File: src/rtl/host_bus_if.sv
// host_bus_if: CPU register-bus front end driving the VRAM host port, with address auto-increment and a read prefetch register
//   clk, nrst                       dot clock, asynchronous active-low reset
//   busA, busDIn                    CPU register select and write data
//   busNCs, busNWr, busNRd          active-low bus strobes, asynchronous to clk
//   busDOut, busDOe                 CPU read data and its tri-state enable
//   hostAddr, hostWrData            VRAM host address and write data
//   hostSelect, hostRd, hostRdData  VRAM access strobe, direction (1 = read), read data one cycle after select
module host_bus_if #(
  parameter int ADDR_WIDTH  = 13,
  parameter int SYNC_STAGES = 2
) (
  input  logic                  clk,
  input  logic                  nrst,
  input  logic [1:0]            busA,
  input  logic [7:0]            busDIn,
  input  logic                  busNCs,
  input  logic                  busNWr,
  input  logic                  busNRd,
  output logic [7:0]            busDOut,
  output logic                  busDOe,
  output logic [ADDR_WIDTH-1:0] hostAddr,
  output logic [7:0]            hostWrData,
  output logic                  hostSelect,
  output logic                  hostRd,
  input  logic [7:0]            hostRdData
);
  localparam logic [1:0] IDLE = 2'd0, WRITE = 2'd1, PREFETCH = 2'd2, CAPTURE = 2'd3;
  localparam int HW = ADDR_WIDTH - 8;
  logic [SYNC_STAGES-1:0] wr_sync, rd_sync;
  logic                   wr_s, rd_s, wr_d, rd_d, wr_ev, rd_ev, ev;
  logic [1:0]             state, state_nx, cap_a, pend_a, go_a;
  logic [7:0]             cap_d, pend_d, go_d, prefetch;
  logic                   pend_v, pend_w, auto_inc, overrun, busy, idle;
  logic                   go, go_w, store, drop, ctrl_wr, data_wr, data_rd;
  logic [ADDR_WIDTH-1:0]  addr;
  assign wr_s  = wr_sync[SYNC_STAGES-1];
  assign rd_s  = rd_sync[SYNC_STAGES-1];
  assign wr_ev = wr_d & ~wr_s;
  assign rd_ev = rd_d & ~rd_s;
  assign ev    = wr_ev | rd_ev;
  assign idle  = state == IDLE;
  // A waiting pending event always has priority over a fresh one; with the
  // slot still occupied the fresh event has nowhere to go and is dropped.
  assign go      = idle & (pend_v | ev);
  assign go_w    = pend_v ? pend_w : wr_ev;
  assign go_a    = pend_v ? pend_a : cap_a;
  assign go_d    = pend_v ? pend_d : cap_d;
  assign store   = ev & ~pend_v & ~idle;
  assign drop    = ev & pend_v;
  assign ctrl_wr = go & go_w & (go_a == 2'd3);
  assign data_wr = go & go_w & (go_a == 2'd2);
  assign data_rd = go & ~go_w & (go_a == 2'd2);
  assign state_nx = state == WRITE             ? PREFETCH :
                    state == PREFETCH          ? CAPTURE  :
                    state == CAPTURE || !go    ? IDLE     :
                    go_a == 2'd2               ? (go_w ? WRITE : PREFETCH) :
                    go_w && go_a != 2'd3       ? PREFETCH : IDLE;
  always_ff @(posedge clk or negedge nrst) begin
    if (!nrst) begin
      wr_sync    <= '0;
      rd_sync    <= '0;
      wr_d       <= 1'b0;
      rd_d       <= 1'b0;
      cap_a      <= '0;
      cap_d      <= '0;
      pend_v     <= 1'b0;
      pend_w     <= 1'b0;
      pend_a     <= '0;
      pend_d     <= '0;
      state      <= IDLE;
      addr       <= '0;
      prefetch   <= '0;
      auto_inc   <= 1'b1;
      overrun    <= 1'b0;
      hostWrData <= '0;
    end else begin
      wr_sync <= SYNC_STAGES'({wr_sync, ~busNCs & ~busNWr});
      rd_sync <= SYNC_STAGES'({rd_sync, ~busNCs & ~busNRd});
      wr_d    <= wr_s;
      rd_d    <= rd_s;
      if (wr_s | rd_s) cap_a <= busA;
      if (wr_s) cap_d <= busDIn;
      if (store) {pend_v, pend_w, pend_a, pend_d} <= {1'b1, wr_ev, cap_a, cap_d};
      else if (go) pend_v <= 1'b0;
      state <= state_nx;
      if (state == WRITE || data_rd) addr <= addr + ADDR_WIDTH'(auto_inc);
      else if (go && go_w && go_a == 2'd0) addr[7:0] <= go_d;
      else if (go && go_w && go_a == 2'd1) addr[ADDR_WIDTH-1:8] <= go_d[HW-1:0];
      if (data_wr) hostWrData <= go_d;
      if (state == CAPTURE) prefetch <= hostRdData;
      if (ctrl_wr) auto_inc <= go_d[0];
      // a drop in the same cycle as a clear leaves overrun set
      overrun <= drop | (overrun & ~(ctrl_wr & go_d[7]));
    end
  end
  assign busy       = ~idle | pend_v;
  assign hostAddr   = addr;
  assign hostSelect = state == WRITE || state == PREFETCH;
  assign hostRd     = state != WRITE;
  assign busDOe     = ~busNCs & ~busNRd;
  assign busDOut    = busA == 2'd0 ? addr[7:0] :
                      busA == 2'd1 ? 8'(addr[ADDR_WIDTH-1:8]) :
                      busA == 2'd2 ? prefetch :
                      {overrun, busy, 5'b0, auto_inc};
endmodule

File: config.mk
export PLATFORM = ihp-sg13g2
export DESIGN_NAME = host_bus_if
export DESIGN_NICKNAME = d
export VERILOG_FILES = /design/src/rtl/host_bus_if.sv
export SDC_FILE = /design/constraint.sdc
export NUM_CORES = 1
export LEC_CHECK = 0
export BUFFER_PORTS_ARGS = -buffer_cell sg13g2_buf_1
export CAP_MARGIN = 30
export CORE_UTILIZATION = 50
export DETAILED_ROUTE_END_ITERATION = 8
export PLACE_DENSITY = 0.8
export SLEW_MARGIN = 20
export SYNTH_ARGS = -nofsm -noshare
export SYNTH_HDL_FRONTEND = slang
export SYNTH_SLANG_ARGS = --single-unit
File: constraint.sdc
create_clock -name clk -period 1.7 [get_ports clk]
set_input_delay 0.425 -clock clk [delete_from_list [all_inputs] [get_ports clk]]
set_output_delay 0.425 -clock clk [all_outputs]
set_load 0.01 [all_outputs]
==> metrics.yaml, run 1 <==
outcome:
  status: "finished, violations left"
  violations: "fanout limit"
cts:
  post-cts-setup-buffers: 0
  htree_levels: 4
  clk_pin_slew_ns: 0.03
  holdBufCountCts: 0
  cts_made_buffers: 17
  clock-sinks: 61
  cts-resized-gates: 0
  clk_latency_ns: 0.33
  cts-root-buf: "buf_4"
  cts_tree: "done"
  clockBufferDepth: 2
setup_path:
  rrSetupSlack_ns: 0.27
  reg2reg_depth: 8
  critical_path_cell_count: 5
  cp_max_fo: 5
  critPathBufInv: 2
  worstPathRequired_ns: 1.27
  cp-start-kind: "flip-flop"
  critPathSlowestCell: "dfrbpq_1"
  cpPeakStageDelay_ns: 0.21
  path_class: "flip-flop to output pin"
  cp_cell_sequence: "buf_1, nor3_1, a21oi_1, a21o_1, buf_1"
  crit_top_cell: "buf_1"
  crit_family: "buffers and inverters"
  end_kind: "output pin"
  cp_data_arrival_time_ns: 1.15
detailed_routing:
  drtPass1Iterations: 4
  wirelength_mm: 10.2
  num_vias: 2528
  viasPerCell: 6.55
  ant_nets: 0
  dr_wl_metal4_microns: 239
  wl_per_cell_microns: 26.4
  drcViolationCount: 0
  wl_metal2_mm: 5.24
  drt_iter0_markers: 136
  metal3_length_mm: 4.73
timing:
  slew_headroom_pct: 86.1
  hold_viol: 0
  finClkSkew_ns: 0.00386
  setup_viol: 0
  rsz0062_at_grt: "no"
  post-route-min-period_ns: 1.58
  worstMarginPinSlew_ns: 0.349
  slew_viol_final: 0
  drv_fanout: 1
  holdWs_ns: 0.194
  setup-tns-final_ns: 0
  period_share_pct: 92.7
  max_freq_mhz: 635
synth:
  syn_inst: 299
  synth_area_leaders: "dfrbpq_1, mux2_1, o21ai_1"
  synth_nets: 322
  yosys.area.top_type: "dfrbpq_1"
  yosysMostFrequentCell: "dfrbpq_1"
  ys.warnings.count: 1
  yosys.area.top_type_share_pct: 53.2
  ys_types: 30
  synth-seq-cells: 61
  synthFlopType: "dfrbpq_1"
  ys_top_cells_by_count: "dfrbpq_1, mux2_1, nand2_1"
  synthesis.area_sq_um: 5620
  syn_avg_cell_area_sq_um: 18.8
  ys_seq_area_share_pct: 53.2
final_layout:
  syn2layout_area_growth_pct: 15.8
  layout-drive-gt1-share_pct: 6.48
  diodes: 0
  nFillCells: 561
  nNetsFinal: 408
  multi_input_area_sq_um: 2390
  regArea_sq_um: 2990
grt:
  antenna_found_initial: 0
  grt-ovfl-total: 0
  grt_pass1_vias: 2631
  track_usage_pct: 7.49
  grt_max_degree: 17
  grt_pass1_wl_mm: 16.5
floorplanning:
  tap_cells: 0
  core_sq_um: 10800
  io_pins: 55
  rows: 27
  start_util_pct: 52.1
  dieArea_sq_um: 19900
  die_w_microns: 141
  die_y_microns: 141
power:
  peakVddDrop_mv: 9.28
  p_leak_uw: 0.307
  seqPwrFrac_pct: 54.2
  internal-power_uw: 4030
  combPwrFrac_pct: 25.3
  p_sw_uw: 1380
  powerDensity_nw_per_um2: 832
  switching_share_pct: 25.5
  pwr-share-clk_pct: 20.5
place:
  numPortBuffers: 54
  hpwl_mm: 7.99
  place_congestion: 0.492
run:
  max_cap_viol_count: 0
min_path:
  min_delay_path_depth: 0
  hold_path_class: "flip-flop to flip-flop"
-- worst paths after layout --
path	from	endpoint
min in group asynchronous	nrst	rd_sync[0]
max in group asynchronous	nrst	prefetch[5]
hold reg to reg	rd_sync[0]	rd_sync[1]
setup / recovery	state[1]	busDOut[6]
setup reg to reg	pend_v	hostAddr[0]
hold / removal	rd_sync[0]	rd_sync[1]
-- flip-flops by register name, indices dropped and copies added (netlist names), 2 cells and up --
register    cells
state           2
pend_d          8
wr_sync         2
hostWrData      8
rd_sync         2
prefetch        8
cap_d           8
pend_a          2
hostAddr       13
cap_a           2
-- layout make-up --
cell class | instances | area share (%)
Multi-Input combinational cell | 205 | 36.7
Sequential cell | 61 | 46.0
Inverter | 15 | 1.26
Clock inverter | 3 | 0.251
Clock buffer | 17 | 6.03
Timing Repair Buffer | 85 | 9.77
-- cells in the final DEF, fill, tap and decap left out, drive strengths merged --
cell	instances
nor4	2
mux2	48
and2	6
a22oi	11
xor2	1
and4	2
nand2	21
a221oi	2
nand3	17
a21oi	13
nand3b	8
inv	18
or2	3
dfrbpq	61
a21o	1
nand4	6
nor2	15
nor2b	8
or3	1
nand2b	6
nor3	13
mux4	1
o21ai	20
buf	102
-- through the flow --
stage	instances	util (%)	total power, uW	instance area [sq um]	setup WS, ns
final	386	60.3	5410	6500	0.125
after global routing	386	60.3	5700	6500	0.0258
after CTS	386	60.3	5440	6500	0.117
after detailed placement	366	56.5	4310	6090	0.183
after global placement	366	56.5	4270	6090	0.222
after floorplan	299	-	3850	5620	0.273
-- worst register-to-register path: stages, from the launching register on --
cell and delay (ns):
dfrbpq_1 0.25, buf_1 0.15, nor2b_1 0.13, a21oi_1 0.11, a21oi_2 0.11, buf_1 0.17, buf_1 0.17, nand3b_1 0.11
nand3_1 0.09
-- layer usage --
layer	vias to the layer above	share of wire, %	global-route usage (%)
Metal5	-	0	0
Metal4	0	2.3	0.187
Metal3	60	46	12.4
Metal2	1186	51	18.1
Metal1	1282	-	-
-- cell families (layout without fill, tap and decap cells) --
logic type | after synthesis | after routing | synth area share [%]
multiplexers | 49 | 49 | 16.2
AO/OA/AOI/OAI | 47 | 47 | 8.29
XOR/XNOR | 1 | 1 | 0.258
buffers and inverters | 33 | 120 | 4.26
AND/OR/NAND/NOR | 108 | 108 | 17.8
flip-flops | 61 | 61 | 53.2
-- power groups by stage --
stage / Combinational (uW) / Sequential [uW] / Clock [uW]
2_1_floorplan: 965 / 2880 / 0
3_3_place_gp: 1340 / 2930 / 0
3_5_place_dp: 1370 / 2950 / 0
4_1_cts: 1380 / 2930 / 1130
5_1_grt: 1510 / 2980 / 1200
6_report: 1370 / 2930 / 1110
No activity file was read; power rests on OpenSTA's default activity.
==> run 2, diff against run 1 <==
--- a/config.mk
+++ b/config.mk
@@ -7,6 +7,7 @@
 export LEC_CHECK = 0
 export BUFFER_PORTS_ARGS = -buffer_cell sg13g2_buf_1
 export CAP_MARGIN = 30
+export CORE_ASPECT_RATIO = 1.4
 export CORE_UTILIZATION = 50
 export DETAILED_ROUTE_END_ITERATION = 8
 export PLACE_DENSITY = 0.8
==> constraint.sdc (replaced) <==
create_clock -name clk -period 1.84 [get_ports clk]
set_input_delay 0.46 -clock clk [delete_from_list [all_inputs] [get_ports clk]]
set_output_delay 0.46 -clock clk [all_outputs]
set_load 0.01 [all_outputs]
==> run 2 against run 1 <==
Effect of this change: the flow still finishes with violations (fanout limit); register-to-register slack better by 0.07 ns; sequential share of layout area grew 0.24 points; total power shrank 8.1%; critical endpoint is now busDOut[3]; clock skew barely moved; via count is 3.7% lower; combinational power decreased by 10%; cell count shrank 0.78%; non-clock buffer count down 3; sequential cell count did not move; critical path type is now primary input to output pin; critical path depth unchanged.
==> metrics.yaml, run 2 (synthesis gave the netlist of run 1 again) <==
floorplanning:
  io_pins: 55  # unchanged
  dieArea_sq_um: 20000  # was 19900 sq um
  die_y_microns: 160  # was 141 microns
  tap_cells: 0  # unchanged
  die_w_microns: 125  # was 141 microns
  rows: 32  # was 27
  start_util_pct: 52.0  # was 52.1%
  core_sq_um: 10800  # about the same
detailed_routing:
  wirelength_mm: 10.0  # was 10.2 mm
  drtPass1Iterations: 4  # unchanged
  viasPerCell: 6.36  # was 6.55
  metal3_length_mm: 3.96  # was 4.73 mm
  dr_wl_metal4_microns: 316  # was 239 microns
  num_vias: 2434  # was 2528
  wl_metal2_mm: 5.75  # was 5.24 mm
  drcViolationCount: 0  # unchanged
  wl_per_cell_microns: 26.2  # was 26.4 microns
  ant_nets: 0  # unchanged
  drt_iter0_markers: 215  # was 136
final_layout:
  largest_register_ffs: 13  # unchanged
  diodes: 0  # unchanged
  multi_input_area_sq_um: 2390  # unchanged
  final_common_cell: "buf_1"  # unchanged
  nNetsFinal: 405  # was 408
  regArea_sq_um: 2990  # unchanged
  syn2layout_area_growth_pct: 15.1  # was 15.8%
  final_cell_mix: "buf_1, dfrbpq_1, mux2_1, nand2_1, o21ai_1"  # unchanged
  layout-drive-gt1-share_pct: 6.79  # was 6.48%
  utilization_pct: 59.9  # was 60.3%
  nFillCells: 569  # was 561
cts:
  cts-root-buf: "buf_4"  # unchanged
  clock-sinks: 61  # unchanged
  clockBufferDepth: 2  # unchanged
  htree_levels: 4  # unchanged
  cts_tree: "done"  # unchanged
  post-cts-setup-buffers: 0  # unchanged
  cts-resized-gates: 0  # unchanged
  cts_made_buffers: 17  # unchanged
  holdBufCountCts: 0  # unchanged
  clk_pin_slew_ns: 0.03  # about the same
  clk_latency_ns: 0.33  # about the same
run:
  max_cap_viol_count: 0  # unchanged
timing:
  rsz0062_at_grt: "no"  # unchanged
  post-route-min-period_ns: 1.61
  worstMarginPinSlew_ns: 0.342  # was 0.349 ns
  slew_viol_final: 0  # unchanged
  max_freq_mhz: 620
  drv_fanout: 1  # unchanged
  slew_headroom_pct: 86.4  # was 86.1%
  period_share_pct: 87.7
  setup_slack_ns: 0.226  # was 0.125 ns
  finClkSkew_ns: 0.00433  # was 0.00386 ns
  hold_viol: 0  # unchanged
  holdWs_ns: 0.193  # was 0.194 ns
  setup_viol: 0  # unchanged
  setup-tns-final_ns: 0  # unchanged
power:
  internal-power_uw: 3720  # was 4030 uW
  powerDensity_nw_per_um2: 769  # was 832 nW/um^2
  p_leak_uw: 0.307  # about the same
  p_sw_uw: 1260  # was 1380 uW
  seqPwrFrac_pct: 54.8  # was 54.2%
  power_uw: 4980  # was 5410 uW
  combPwrFrac_pct: 24.8  # was 25.3%
  peakVddDrop_mv: 5.41  # was 9.28 mV
  switching_share_pct: 25.3  # was 25.5%
  pwr-share-clk_pct: 20.5  # about the same
setup_path:
  end_kind: "output pin"  # unchanged
  startpoint: "busA[0]"  # was state[1]
  r2r-end: "hostAddr[2]"  # was hostAddr[0]
  rrSetupSlack_ns: 0.34  # was 0.27 ns
  cp_data_arrival_time_ns: 1.15  # about the same
  cp-start-kind: "primary input"  # was flip-flop
  crit_end: "busDOut[3]"  # was busDOut[6]
  cp_max_fo: 8  # was 5
  r2r_start: "pend_v"  # unchanged
  path_class: "primary input to output pin"  # was flip-flop to output pin
  reg2reg_depth: 8  # unchanged
  worstPathRequired_ns: 1.38  # was 1.27 ns
outcome:
  status: "finished, violations left"  # unchanged
  violations: "fanout limit"  # unchanged
place:
  dp_slack_ns: 0.215  # was 0.183 ns
  place_congestion: 0.504  # was 0.492
  numPortBuffers: 54  # unchanged
  hpwl_mm: 7.88  # was 7.99 mm
grt:
  grt_pass1_wl_mm: 16.2  # was 16.5 mm
  grt-ovfl-total: 0  # unchanged
  grt_pass1_vias: 2432  # was 2631
  track_usage_pct: 7.43  # was 7.49%
  antenna_found_initial: 0  # unchanged
  grt_max_degree: 17  # unchanged
min_path:
  hold_path_class: "flip-flop to flip-flop"  # unchanged
==> run 2: cell types whose count changed in the layout (fill, tap and decap cells not counted) <==
cell / delta
buf_2: +2
buf_1: -4
buf_8: -1
==> run 2: worst min-delay path by stage <==
| stage | cells past startpoint | start | end | slack, ns |
|---|---|---|---|---|
| final | 0 | rd_sync[0] | rd_sync[1] | 0.19 |
| after global routing | 0 | rd_sync[0] | rd_sync[1] | 0.20 |
| after CTS | 0 | rd_sync[0] | rd_sync[1] | 0.19 |
| after detailed placement | 0 | rd_sync[0] | rd_sync[1] | 0.18 |
| after global placement | 0 | rd_sync[0] | rd_sync[1] | 0.18 |
| after floorplan | 0 | rd_sync[0] | rd_sync[1] | 0.18 |
==> run 2: per-stage QoR <==
| step | cells | cell area, sq um |
|---|---|---|
| after floorplan | 299 | 5620 |
| after global placement | 363 | 6060 |
| after detailed placement | 363 | 6060 |
| after CTS | 383 | 6470 |
| after global routing | 383 | 6470 |
| final | 383 | 6470 |
==> run 2: final cells by class <==
class	instances	area share, %
multi-input combinational	205	36.9
timing repair buffer	82	9.28
sequential	61	46.2
clock inverter	3	0.252
inverter	15	1.26
clock buffer	17	6.06
==> run 2: routing by layer <==
metal	track usage [%]	vias to the layer above	share of wire, %
Metal5	0	-	0
Metal4	0	0	3.2
Metal3	10.0	69	40
Metal2	21.1	1078	57
Metal1	-	1287	-
==> run 2: worst max-delay path: stages <==
cell and delay, ns:
buf_1 0.15, buf_2 0.18, mux2_1 0.18, o21ai_1 0.08, buf_1 0.11
==> run 2: power groups by stage <==
| stage | clock network (uW) | logic [uW] | registers, uW |
|---|---|---|---|
| finish | 1020 | 1230 | 2730 |
| CTS | 1040 | 1250 | 2730 |
| global placement | 0 | 1220 | 2730 |
| global route | 1110 | 1370 | 2780 |
| detailed placement | 0 | 1240 | 2750 |
| floorplan | 0 | 892 | 2660 |
==> run 3, diff against run 2 <==
--- a/config.mk
+++ b/config.mk
@@ -10,7 +10,7 @@
 export CORE_ASPECT_RATIO = 1.4
 export CORE_UTILIZATION = 50
 export DETAILED_ROUTE_END_ITERATION = 8
-export PLACE_DENSITY = 0.8
+export PLACE_DENSITY = 0.74
 export SLEW_MARGIN = 20
 export SYNTH_ARGS = -nofsm -noshare
 export SYNTH_HDL_FRONTEND = slang
==> run 3 against run 2 <==
Effect of this change: the flow still finishes with violations (fanout limit); via count is 0.45% lower; combinational power hardly changed; die area stayed put; critical endpoint is now busDOut[0]; largest cell class unchanged; largest power group unchanged.
==> metrics.yaml, run 3 (synthesis gave the netlist of run 1 again) <==
cts:
  cts_made_buffers: 17  # unchanged
  holdBufCountCts: 0  # unchanged
  post-cts-setup-buffers: 0  # unchanged
  clk_pin_slew_ns: 0.03  # about the same
  clk_latency_ns: 0.33  # about the same
  clock-sinks: 61  # unchanged
  cts_tree: "done"  # unchanged
  htree_levels: 4  # unchanged
  cts-resized-gates: 0  # unchanged
  cts-root-buf: "buf_4"  # unchanged
  clockBufferDepth: 2  # unchanged
min_path:
  min_delay_path_depth: 0  # unchanged
  min_to: "rd_sync[1]"  # unchanged
  hold_path_class: "flip-flop to flip-flop"  # unchanged
  hp-start: "rd_sync[0]"  # unchanged
detailed_routing:
  drtPass1Iterations: 4  # unchanged
  wirelength_mm: 10.4  # was 10.0 mm
  wl_per_cell_microns: 26.9  # was 26.2 microns
  viasPerCell: 6.26  # was 6.36
  drcViolationCount: 0  # unchanged
  drt_iter0_markers: 113  # was 215
  num_vias: 2423  # was 2434
  ant_nets: 0  # unchanged
grt:
  track_usage_pct: 7.55  # was 7.43%
  grt-ovfl-total: 0  # unchanged
  antenna_found_initial: 0  # unchanged
  grt_max_degree: 17  # unchanged
  grt_pass1_wl_mm: 16.4  # was 16.2 mm
  grt_pass1_vias: 2472  # was 2432
timing:
  rsz0062_at_grt: "no"  # unchanged
  holdWs_ns: 0.195  # was 0.193 ns
  post-route-min-period_ns: 1.60  # was 1.61 ns
  drv_fanout: 1  # unchanged
  setup_viol: 0  # unchanged
  period_share_pct: 87.1  # was 87.7%
  slew_viol_final: 0  # unchanged
  hold_viol: 0  # unchanged
  max_freq_mhz: 624  # was 620 MHz
  slew_headroom_pct: 86.3  # was 86.4%
  finClkSkew_ns: 0.00313  # was 0.00433 ns
  setup-tns-final_ns: 0  # unchanged
  worstMarginPinSlew_ns: 0.343  # was 0.342 ns
floorplanning:
  io_pins: 55  # unchanged
  die_y_microns: 160  # unchanged
  rows: 32  # unchanged
  tap_cells: 0  # unchanged
  core_sq_um: 10800  # unchanged
  die_w_microns: 125  # unchanged
  dieArea_sq_um: 20000  # unchanged
  start_util_pct: 52.0  # unchanged
power:
  powerDensity_nw_per_um2: 769  # about the same
  peakVddDrop_mv: 6.62  # was 5.41 mV
  p_leak_uw: 0.304  # was 0.307 uW
setup_path:
  cp-start-kind: "primary input"  # unchanged
  critPathSlowestCell: "mux4_1"  # was buf_2
  r2r_start: "pend_v"  # unchanged
  r2r-end: "hostAddr[5]"  # was hostAddr[2]
  reg2reg_depth: 7  # was 8
  path_class: "primary input to output pin"  # unchanged
  cp_max_fo: 7  # was 8
  rrSetupSlack_ns: 0.29  # was 0.34 ns
  worstPathRequired_ns: 1.38  # about the same
  end_kind: "output pin"  # unchanged
  crit_top_cell: "buf_1"  # unchanged
  cp_data_arrival_time_ns: 1.14  # was 1.15 ns
  cpPeakStageDelay_ns: 0.27  # was 0.18 ns
  cp_cell_sequence: "buf_1, buf_1, mux4_1, buf_1"  # was buf_1, buf_2, mux2_1, o21ai_1, buf_1
final_layout:
  syn2layout_area_growth_pct: 15.6  # was 15.1%
  nFillCells: 567  # was 569
  largest_register_ffs: 13  # unchanged
  regArea_sq_um: 2990  # unchanged
  final_cell_mix: "buf_1, dfrbpq_1, mux2_1, nand2_1, o21ai_1"  # unchanged
  utilization_pct: 60.1  # was 59.9%
  nNetsFinal: 409  # was 405
  layout-drive-gt1-share_pct: 5.94  # was 6.79%
  multi_input_area_sq_um: 2390  # unchanged
  final_common_cell: "buf_1"  # unchanged
  diodes: 0  # unchanged
place:
  place_congestion: 0.485  # was 0.504
  numPortBuffers: 54  # unchanged
  hpwl_mm: 8.06  # was 7.88 mm
outcome:
  violations: "fanout limit"  # unchanged
  status: "finished, violations left"  # unchanged
run:
  max_cap_viol_count: 0  # unchanged
run 3: cell count changes in the layout (fill, tap and decap cells not counted):
cell	delta
buf_1	+7
buf_2	-3
run 3: worst max path at each step:
stage,startpoint,to,slack (ns),cells past startpoint
6_report,busA[0],busDOut[0],0.24,4
5_1_grt,busA[0],busDOut[0],0.16,4
4_1_cts,busA[0],busDOut[0],0.23,4
3_5_place_dp,busA[0],busDOut[0],0.23,4
3_3_place_gp,busA[0],busDOut[0],0.25,4
2_1_floorplan,busA[0],busDOut[0],0.34,3
run 3: final cells by class:
class	instances	share of cell area, %
Clock inverter	3	0.252
Clock buffer	17	6.04
Inverter	15	1.26
Timing Repair Buffer	86	9.61
Sequential cell	61	46.0
Multi-Input combinational cell	205	36.8
run 3: critical path: cells and delay by family:
family | cells | cell delay, ns
multiplexers | 1 | 0.27
buffers and inverters | 3 | 0.42
run 3: metal layers:
| metal | vias to the layer above | track usage, % | wire, microns |
|---|---|---|---|
| Metal1 | 1292 | - | - |
| Metal2 | 1084 | 21.4 | 6140 |
| Metal3 | 47 | 10.2 | 4020 |
| Metal4 | 0 | 0 | 238 |
| Metal5 | - | 0 | 0 |
run 3: where the power goes:
group | total [uW] | switching (uW) | internal (uW)
clock | 1020 | 359 | 658
sequential | 2720 | 280 | 2440
combinational | 1260 | 633 | 622
total | 4990 | 1270 | 3720
run 3: metrics by stage:
step	worst slack [ns]	total power (uW)	cells	cell area (sq um)
3_3_place_gp	0.252	3960	367	6080
6_report	0.237	4990	387	6490
2_1_floorplan	0.343	3550	299	5620
5_1_grt	0.159	5260	387	6490
4_1_cts	0.232	5030	387	6490
3_5_place_dp	0.231	3990	367	6080
